**src/rtl/reg_dump_streamer.sv**
```systemverilog
// Snapshots the whole register file on Start and streams it out one register
// per valid/ready beat, followed by an 8-bit wrapping checksum beat.
module reg_dump_streamer #(
    parameter int pw = 4
) (
    input  logic                   Clk,
    input  logic                   Reset,
    input  logic                   Start,
    input  logic                   Abort,
    input  logic [8*(2**pw)-1:0]   RegsIn,
    input  logic                   Ready,
    output logic                   Valid,
    output logic [7:0]             DataOut,
    output logic [pw-1:0]          AddrOut,
    output logic                   Last,
    output logic                   Busy,
    output logic                   Done
);

    localparam int NREG = 2**pw;
    localparam logic [pw-1:0] LAST_IDX = '1;

    typedef enum logic [1:0] {
        S_IDLE,
        S_SEND,
        S_CKSUM,
        S_DONE
    } state_t;

    state_t               state;
    logic [8*NREG-1:0]    snap;
    logic [pw-1:0]        idx;
    logic [7:0]           acc;
    logic                 accept;
    logic [7:0]           sum_next;
    logic [pw-1:0]        idx_next;

    function automatic logic [7:0] byte_at(input logic [8*NREG-1:0] s,
                                           input logic [pw-1:0]     i);
        return s[8*i +: 8];
    endfunction

    // Checksum is deliberately modulo 256; the carry is dropped.
    function automatic logic [7:0] add_wrap(input logic [7:0] a,
                                            input logic [7:0] b);
        return a + b;
    endfunction

    assign accept   = Valid && Ready;
    assign sum_next = add_wrap(acc, DataOut);
    assign idx_next = idx + 1'b1;

    always_ff @(posedge Clk or posedge Reset) begin
        if (Reset) begin
            state   <= S_IDLE;
            snap    <= '0;
            idx     <= '0;
            acc     <= '0;
            Valid   <= 1'b0;
            DataOut <= '0;
            AddrOut <= '0;
            Last    <= 1'b0;
            Busy    <= 1'b0;
            Done    <= 1'b0;
        end else begin
            case (state)
                S_IDLE: begin
                    Done <= 1'b0;
                    if (Start && !Abort) begin
                        snap    <= RegsIn;
                        idx     <= '0;
                        acc     <= '0;
                        Valid   <= 1'b1;
                        DataOut <= RegsIn[7:0];
                        AddrOut <= '0;
                        Last    <= 1'b0;
                        Busy    <= 1'b1;
                        state   <= S_SEND;
                    end
                end

                S_SEND: begin
                    if (Abort) begin
                        Valid <= 1'b0;
                        Last  <= 1'b0;
                        Busy  <= 1'b0;
                        state <= S_IDLE;
                    end else if (accept) begin
                        acc <= sum_next;
                        if (idx == LAST_IDX) begin
                            // Checksum beat carries the running sum including this beat.
                            DataOut <= sum_next;
                            AddrOut <= '0;
                            Last    <= 1'b1;
                            state   <= S_CKSUM;
                        end else begin
                            idx     <= idx_next;
                            AddrOut <= idx_next;
                            DataOut <= byte_at(snap, idx_next);
                        end
                    end
                end

                S_CKSUM: begin
                    if (Abort) begin
                        Valid <= 1'b0;
                        Last  <= 1'b0;
                        Busy  <= 1'b0;
                        state <= S_IDLE;
                    end else if (accept) begin
                        Valid <= 1'b0;
                        Last  <= 1'b0;
                        Busy  <= 1'b0;
                        Done  <= 1'b1;
                        state <= S_DONE;
                    end
                end

                S_DONE: begin
                    Done  <= 1'b0;
                    state <= S_IDLE;
                end

                default: begin
                    Valid <= 1'b0;
                    Last  <= 1'b0;
                    Busy  <= 1'b0;
                    Done  <= 1'b0;
                    state <= S_IDLE;
                end
            endcase
        end
    end

endmodule

```
**config.mk**
```make
export PLATFORM = ihp-sg13g2
export DESIGN_NAME = reg_dump_streamer
export DESIGN_NICKNAME = d
export VERILOG_FILES = /design/src/rtl/reg_dump_streamer.sv
export SDC_FILE = /design/constraint.sdc
export NUM_CORES = 1
export LEC_CHECK = 0
export BUFFER_PORTS_ARGS = -buffer_cell sg13g2_buf_1
export CAP_MARGIN = 40
export CORE_MARGIN = 18
export CORE_UTILIZATION = 55
export CTS_BUF_LIST = sg13g2_buf_8
export DETAILED_ROUTE_END_ITERATION = 16
export MAX_ROUTING_LAYER = Metal4
export PLACE_DENSITY = 0.81
export SKIP_CTS_REPAIR_TIMING = 1
export SLEW_MARGIN = 0
export SYNTH_ARGS = -nofsm -noshare
export SYNTH_HDL_FRONTEND = slang
export SYNTH_SLANG_ARGS = --single-unit
export TNS_END_PERCENT = 100
```
**constraint.sdc**
```tcl
create_clock -name Clk -period 5.75 [get_ports Clk]
set_input_delay 0.2875 -clock Clk [delete_from_list [all_inputs] [get_ports Clk]]
set_output_delay 0.2875 -clock Clk [all_outputs]
set_load 0.02 [all_outputs]
```
# [After elaboration in Yosys (flattened, before gate mapping)]
# Index checks and enable logic that the tools add are counted.
[op_classes] reduce_logical=15 eq_ne=14 n_mux=38 shift=1 add_sub_neg=2
[ops] cell="indexed part select 128 x 8 -> 8 bit" n=1
[ops] cell="two-way mux 8 bit" n=7
[ops] cell="one-hot mux 8 bit (2 select lines)" n=2
[ops] cell="two-way mux 4 bit" n=7
[ops] cell="one-hot mux 4 bit (2 select lines)" n=2
[ops] cell="inequality test 2 bit, second input constant" n=7
[ops] cell="two-way mux 2 bit" n=6
[ops] cell="AND reduction 4 bit" n=3
[ops] cell="two-way mux 1 bit" n=10
[ops] cell="AND reduction 5 bit" n=2
[ops] cell="inequality test 3 bit, second input constant" n=3
[ops] cell="adder 8 bit" n=1
[ops] cell="one-hot mux 2 bit (4 select lines)" n=1
[ops] cell="one-hot mux 1 bit (3 select lines)" n=2
[ops] cell="adder 4 x 1 -> 4 bit, second input constant" n=1
[ops] cell="== test 2 bit, second input constant" n=2
[ops] cell="== test 4 bit, second input constant" n=1
[ops] cell="nonzero test 2 bit" n=2
[ops] cell="AND reduction 3 bit" n=1
[ops] cell="nonzero test 3 bit" n=1
[ops] cell="== test 2 x 1 -> 1 bit, second input constant" n=1
[ops] cell="logical AND 1 bit" n=2
[ops] cell="logical NOT 2 bit" n=1
[ops] cell="one-hot mux 1 bit (2 select lines)" n=1
[ops] cell="other kinds (3)" n=3
[totals] out_inout_bits=16 input_bits=133 word_cells=79 reg_bits=157

# [Depth between registers and ports, before layout]
# Gate-level depths: netlist of the first run.
[logic_depth] ltp_word=6 ltp_mapped=11 mapped_depth_nobuf=7

# [Worst setup path before layout of the first run]
# Ideal clock, no wire load.
[synth_path] path_type="reg2reg" startpoint="register idx[1]" endpoint="register DataOut[7]" stages_incl_launch_ff=12 n_path_buf=4 path_slack_ns=4.511 t_required_ns=5.634 setup_time_ns=0.116 arrival_time_ns=1.124 synth_period_minus_slack_ns=1.239 cell_sequence="dfrbpq_1 -> buf_16 -> and2_2 -> buf_8 -> nand3_1 -> buf_4 -> or2_1 -> buf_4 -> nor3_1 -> o21ai_1 -> o21ai_1 -> or3_1"
[synth_between] elab_chain_len=6 word_cells_on_any_way=7 classes_between="add/sub (1); eq/ne (1); shift (1); mux (4)"
[synth_lines] item="start, declared" line_no="32" text="logic [pw-1:0] idx;"
[synth_lines] item="start signal, assigned" line_no="97" text="idx <= idx_next;"
[synth_lines] item="adder 4 x 1 -> 4 bit" line_no="51" text="assign idx_next = idx + 1'b1;"
[synth_lines] item="indexed part select 128 x 8 -> 8 bit" line_no="40" text="return s[8*i +: 8];"
[synth_lines] item="two-way mux 8 bit *" line_no="90" text="if (idx == LAST_IDX) begin"
[synth_lines] item="two-way mux 8 bit *" line_no="88" text="end else if (accept) begin"
[synth_lines] item="two-way mux 8 bit *" line_no="83" text="if (Abort) begin"
[synth_lines] item="one-hot mux 8 bit (2 select lines) *" line_no="66" text="case (state)"
[synth_lines] item="end signal, assigned" line_no="74" text="DataOut <= RegsIn[7:0];"
[synth_lines] item="end signal, assigned" line_no="92" text="DataOut <= sum_next;"
[synth_lines] item="end signal, assigned" line_no="99" text="DataOut <= byte_at(snap, idx_next);"
[synth_lines] item="end, declared" line_no="13" text="output logic [7:0] DataOut,"
# Mark *: on every way between the ends. The rest lies on a longest branch, timed or not. The select of a mux whose other input is x is not followed.
# A chain may end at the register's enable or synchronous reset.

# [Worst setup path in the final report of the first run]
[layout_path] startpoint="register state[0]" endpoint="register snap[80]"
[layout_between] elab_chain_len=2
[layout_lines] item="start, declared" line_no="30" text="state_t state;"
[layout_lines] item="start signal, assigned" line_no="55" text="state <= S_IDLE;"
[layout_lines] item="start signal, assigned" line_no="78" text="state <= S_SEND;"
[layout_lines] item="start signal, assigned" line_no="87" text="state <= S_IDLE;"
[layout_lines] item="logical NOT 2 bit" line_no="66"
[layout_lines] item="AND reduction 2 bit (no source line)"
[layout_lines] item="end signal, assigned" line_no="70" text="snap <= RegsIn;"
[layout_lines] item="end, declared" line_no="31" text="logic [8*NREG-1:0] snap;"
# No other way between the ends.

==> run_results.csv, run 1 <==
group,metric,value,unit
outcome,outcome,"complete, but fails checks",
outcome,violations,"fanout limit",
worst_hold_path,min_from,"RegsIn[112]",
clocking,path_clk_slew,20,ps
clocking,clockRootBuffer,"buf_8",
clocking,clock_sinks,150,
power_and_ir_drop,p_switching,0.000712,W
finish,synthToLayoutAreaGrowth,16.8,%
worst_setup_path,cpPeakStageDelay,250,ps
route,drt-pass1-iter-count,5,
timing,drv_fanout,1,
route,first_iter_violations,368,
finish,postLayoutCellArea,0.0159,sq mm
die,nWellTaps,0,
route,wl_per_cell,32.5,um
timing,setup_ws,3680,ps
worst_setup_path,critPathSlowestCell,"nor2_1",
die,core_area,0.0243,sq mm
worst_setup_path,critical_path_class,"reg -> reg",
worst_setup_path,cp_cell_sequence,"inv_2 > nand2_1 > nor2_1 > buf_1 > buf_1 > buf_1 > buf_1 > buf_1 > mux2_1",
die,rows,41,
timing,post-route-period-util,36.0,%
timing,period_needed,2070,ps
route,postRouteAntennaNets,0,
power_and_ir_drop,p_comb_share,17.2,%
run,cap_violations,0,
logic_synthesis,yosys-top-cells-count,"dfrbpq_1, mux2_1, o21ai_1, nand2_1, a21oi_1",
clocking,cts_htree_levels,5,
grt,antenna_found_initial,0,
logic_synthesis,syn_area,0.0136,sq mm
die,ios,149,
worst_setup_path,r2r_cells,9,
clocking,clock_path_buffers,3,
placed_design,hpwl,22.1,mm
placed_design,routabilityCongestion,0.720,
placed_design,io_buffers,148,
logic_synthesis,ys_top_cells_by_area,"dfrbpq_1, mux2_1, mux4_1",
die,dieArea,0.0374,sq mm
power_and_ir_drop,p_seq_share,53.7,%
logic_synthesis,avgSynthCellArea,21.4,sq um
logic_synthesis,synth-seq-cells,150,
worst_setup_path,crit_fanout,7,
grt,grt_usage,14.1,%
timing,setup_viol,0,
timing,setup_tns,0,ps
route,wirelength,28.3,mm
timing,slew_violations,0,
die,die_h,193,um
die,dieWidth,193,um
timing,clock.fmax,0.483,GHz
logic_synthesis,yosysUniqueCellTypes,33,
route,vias,5751,
worst_setup_path,r2r_setup_slack,3680,ps
power_and_ir_drop,leakagePower,642,nW
clocking,numCtsBuffers,49,
worst_hold_path,hold_end,"snap[112]",
grt,grt_max_degree,17,
logic_synthesis,yosys_warnings,1,
route,routed_via_density,6.62,
power_and_ir_drop,power_density,208,mW/mm^2
logic_synthesis,synth.top_cell.area_share,54.0,%
worst_setup_path,rr_endpoint,"snap[80]",
logic_synthesis,yosysMostFrequentCell,"dfrbpq_1",
logic_synthesis,syn_nets,770,
finish,drive_gt1_share,6.10,%
worst_setup_path,worstPathArrival,2250,ps
power_and_ir_drop,clock_power_share,29.1,%
route,drc_errors,0,
worst_hold_path,hold_class,"in -> reg",
clocking,cts_tree,"done",
timing,grt_setup_unrepaired,"no",
logic_synthesis,synth_ff_type,"dfrbpq_1",
power_and_ir_drop,total_power,0.00330,W
worst_setup_path,reg2reg_from,"state[0]",
timing,slew_headroom,88.6,%
finish,nets,994,
worst_setup_path,required,5930,ps
finish,antenna_cells,0,
worst_hold_path,hold_depth,3,
clocking,clock_latency,310,ps
grt,grt_pass1_wl,43.1,mm
logic_synthesis,synth-seq-area-share,54.0,%
placed_design,post-place-ws,3570,ps
logic_synthesis,syn_inst,637,
grt,grt.overflow.total,0,
logic_synthesis,synth_area_leader_cell,"dfrbpq_1",
placed_design,dpl-instance-area,0.0147,sq mm
worst_setup_path,cp_common_cell,"buf_1",
timing,finalHoldViolations,0,
timing,final.setup_skew,7.77,ps
worst_setup_path,end_kind,"flop",
power_and_ir_drop,peakVddDrop,2.82,mV
power_and_ir_drop,swShare,21.5,%
timing,worst_pin_slew,286,ps
grt,grt_pass1_vias,6074,
die,start_util,56.0,%
worst_setup_path,critPathLaunchType,"flop",
power_and_ir_drop,power.internal,0.00259,W
[worst max path at each step]
stage	start	endpoint	slack (ps)	cells after the start
finish	state[0]	snap[80]	3680	9
global route	state[0]	snap[101]	3500	9
CTS	state[0]	snap[80]	3710	9
detailed placement	Abort	snap[101]	3570	9
global placement	Abort	snap[120]	3640	9
floorplan	Reset	AddrOut[0]	2700	1
[cell usage in the layout, fill, tap and decap left out, drive strengths merged]
cell / synthesis / routed
buf: 49 / 271
or2: 13 / 13
nor2b: 6 / 6
nand3b: 1 / 1
and3: 4 / 4
o21ai: 61 / 61
nand2b: 16 / 16
mux2: 129 / 129
nor4: 3 / 3
xor2: 3 / 3
a21o: 14 / 14
nand2: 39 / 39
dfrbpq: 150 / 150
and2: 5 / 5
a22oi: 11 / 11
or3: 1 / 1
a21oi: 31 / 31
mux4: 18 / 18
inv: 13 / 23
a221oi: 9 / 9
nand4: 1 / 1
xnor2: 12 / 12
nand3: 7 / 7
nor2: 28 / 28
nor3: 13 / 13
[cell type report]
cell class | instances | area, sq um
clock buffer | 49 | 1160
clock inverter | 10 | 54.4
fill | 1122 | 8410
inverter | 13 | 72.6
multi-input combinational | 425 | 5670
sequential | 150 | 7350
timing repair buffer | 222 | 1610
[power by group through the flow]
stage                     Sequential, W  Combinational, W  Clock [W]
after detailed placement        0.00178          0.000559          0
after global routing            0.00179          0.000614    0.00101
final                           0.00177          0.000568   0.000963
after floorplan                 0.00176          0.000440          0
after CTS                       0.00177          0.000566   0.000962
after global placement          0.00177          0.000540          0
[registers in the layout (all words and copies together) (netlist names)]
| name | flops |
|---|---|
| snap | 121 |
| DataOut | 8 |
| acc | 8 |
| AddrOut | 4 |
| idx | 4 |
| state | 2 |
| Busy | 1 |
| Done | 1 |
| Last | 1 |
[kinds of logic after synthesis]
group,count (synthesis),share of synthesized area (%)
mux,147,22.2
simple gates,137,8.54
compound gates,126,9.27
flops,150,54.0
xor+xnor,15,1.60
buf+inv,62,4.42
[worst max-delay path, delay by kind of cell, from the launching register on]
family | cells | cell delay, ps
DFF | 1 | 220
muxes | 1 | 230
buffers and inverters | 6 | 1130
and+or+nand+nor | 2 | 370
[metrics by stage]
step                cells  hold WS [ps]  util [%]
finish                869           159      65.4
CTS                   869           140      65.4
global route          869           129      65.4
global placement      810           283      60.4
floorplan             637           280         -
detailed placement    810           282      60.4
[metal layers]
layer   wire (um)  track usage, %  part of all wire, %
Metal5          0               -                    0
Metal4        980           0.239                  3.5
Metal3      12600            16.1                   44
Metal2      14700            25.6                   52
Power figures use the tool's default switching activity.
==> run 2: changes to the inputs <==
clock period = 2.04 ns   (was 5.75 ns; I/O delays follow)
==> run 2 against run 1 <==
  * The run still ends with fanout limit unresolved
  * Critical path depth stayed put
  * Sequential power grew to 2.8 times the previous value
  * Hold slack worse by 160 ps
  * Utilization is 7.0 points higher
  * Clock power grew to 2.8 times the previous value
  * Wire length is 19% higher
  * Largest cell class unchanged
  * Highest routed layer unchanged
==> run_results.csv, run 2 (synthesis gave the netlist of run 1 again) <==
group,metric,value,unit
timing,setup_tns,0,ps
timing,period_needed,1580,ps
die,nWellTaps,0,
finish,synthToLayoutAreaGrowth,29.3,%
finish,multiInputGateArea,0.00567,sq mm
timing,final.setup_skew,15.1,ps
route,postRouteAntennaNets,0,
grt,grt_pass1_wl,45.4,mm
finish,final_common_cell,"buf_1",
timing,finalHoldViolations,0,
worst_setup_path,reg2reg_from,"idx[1]",
run,cap_violations,0,
finish,final_util,72.4,%
die,rows,41,
finish,finalNonFillerCells,979,
power_and_ir_drop,power_density,541,mW/mm^2
grt,grt_max_degree,17,
clocking,clock_latency,310,ps
worst_setup_path,critPathLaunchType,"flop",
die,core_area,0.0243,sq mm
finish,largest_register,"snap",
clocking,clockRootBuffer,"buf_8",
route,drc_errors,0,
placed_design,hpwl,23.2,mm
die,dieArea,0.0374,sq mm
route,wirelength,33.8,mm
grt,grt_pass1_vias,6200,
route,routed_via_density,6.67,
placed_design,routabilityCongestion,0.742,
outcome,violations,"fanout limit",
finish,drive_gt1_share,5.92,%
die,dieWidth,193,um
timing,post-route-period-util,77.6,%
timing,grt_setup_unrepaired,"no",
timing,worst_pin_slew,345,ps
placed_design,place_inst,822,
finish,largest_reg_flops,121,
grt,grt_usage,14.9,%
worst_setup_path,critPathSlowestCell,"a221oi_1",
worst_setup_path,cp_cell_sequence,"buf_1 > buf_1 > nand2b_1 > or2_1 > o21ai_1 > a221oi_1 > a22oi_1 > a221oi_1 > a21o_1",
worst_setup_path,r2r_setup_slack,460,ps
route,vias,6531,
clocking,cts_htree_levels,5,
route,drt-pass1-iter-count,7,
finish,top_regs,"snap x121, DataOut x8, acc x8",
worst_setup_path,rr_endpoint,"DataOut[4]",
finish,final_cell_mix,"buf_1, dfrbpq_1, mux2_1",
power_and_ir_drop,leakagePower,583,nW
die,ios,149,
clocking,clock_path_buffers,3,
placed_design,io_buffers,148,
grt,grt.overflow.total,0,
clocking,clock_sinks,150,
power_and_ir_drop,peakVddDrop,16.7,mV
worst_setup_path,crit_fanout,7,
timing,slew_violations,0,
finish,nets,1104,
clocking,numCtsBuffers,49,
die,die_h,193,um
clocking,path_clk_slew,30,ps
timing,setup_viol,0,
worst_setup_path,cpPeakStageDelay,270,ps
grt,antenna_found_initial,0,
outcome,outcome,"complete, but fails checks",
worst_setup_path,r2r_cells,9,
timing,slew_headroom,86.2,%
worst_setup_path,end_kind,"flop",
route,wl_per_cell,34.5,um
finish,antenna_cells,0,
finish,regArea,0.00735,sq mm
worst_setup_path,critical_path_class,"reg -> reg",
worst_setup_path,worstPathArrival,1780,ps
worst_hold_path,hold_class,"in -> reg",
worst_setup_path,required,2230,ps
clocking,cts_tree,"done",
finish,fillers,948,
timing,clock.fmax,0.632,GHz
worst_hold_path,min_from,"RegsIn[54]",
route,first_iter_violations,576,
timing,drv_fanout,1,
die,start_util,56.0,%
worst_hold_path,hold_end,"snap[54]",
worst_hold_path,hold_depth,2,
[run 2: changes by cell type in the layout (fill, tap and decap cells not counted)]
cell	previous run	this run
inv_2	1	2
inv_1	22	21
buf_2	0	4
dlygate4sd3_1	0	98
buf_1	222	230
[run 2: metal layers]
layer | GRT usage (%) | vias to the layer above | routed length, um
Metal1 | - | 3100 | -
Metal2 | 25.7 | 3112 | 17300
Metal3 | 17.3 | 319 | 14200
Metal4 | 0.956 | 0 | 2290
Metal5 | - | - | 0
[run 2: area by class of cell]
class                   count  share of cell area, %
flip-flops and latches    150                   41.7
multi-input cells         425                   32.2
repair buffers            332                   18.8
clock buffers              49                   6.56
inverters                  13                  0.422
clock inverters            10                  0.309
[run 2: per-stage QoR]
step / area [sq um] / hold slack [ps] / power, W / setup WS (ps)
2_1_floorplan: 13600 / 198 / 0.00617 / 426
3_3_place_gp: 14800 / 278 / 0.00654 / 568
6_report: 17600 / 2.89 / 0.00953 / 458
5_1_grt: 17600 / -6.71 / 0.00985 / 341
3_5_place_dp: 14800 / 275 / 0.00662 / 508
4_1_cts: 16000 / -52.9 / 0.00932 / 512
[run 2: power breakdown]
group	total (W)	internal (W)	switching, W
clock	0.00274	0.00177	0.000971
combinational	0.00176	0.000939	0.000821
sequential	0.00503	0.00471	0.000321
[run 2: how the worst max path moves through the flow]
stage / endpoint / depth (start not counted) / start / slack (ps)
6_report: DataOut[4] / 9 / idx[1] / 460
5_1_grt: snap[53] / 7 / state[0] / 340
4_1_cts: snap[58] / 7 / state[0] / 510
3_5_place_dp: snap[53] / 7 / state[0] / 510
3_3_place_gp: DataOut[7] / 6 / idx[1] / 570
2_1_floorplan: AddrOut[0] / 1 / Reset / 430
[run 2: worst max-delay path: cells and delay by family (launching register included)]
kind	cells	cell delay, ps
compound gates	5	680
buf+inv	2	340
simple gates	2	250
flops	1	200
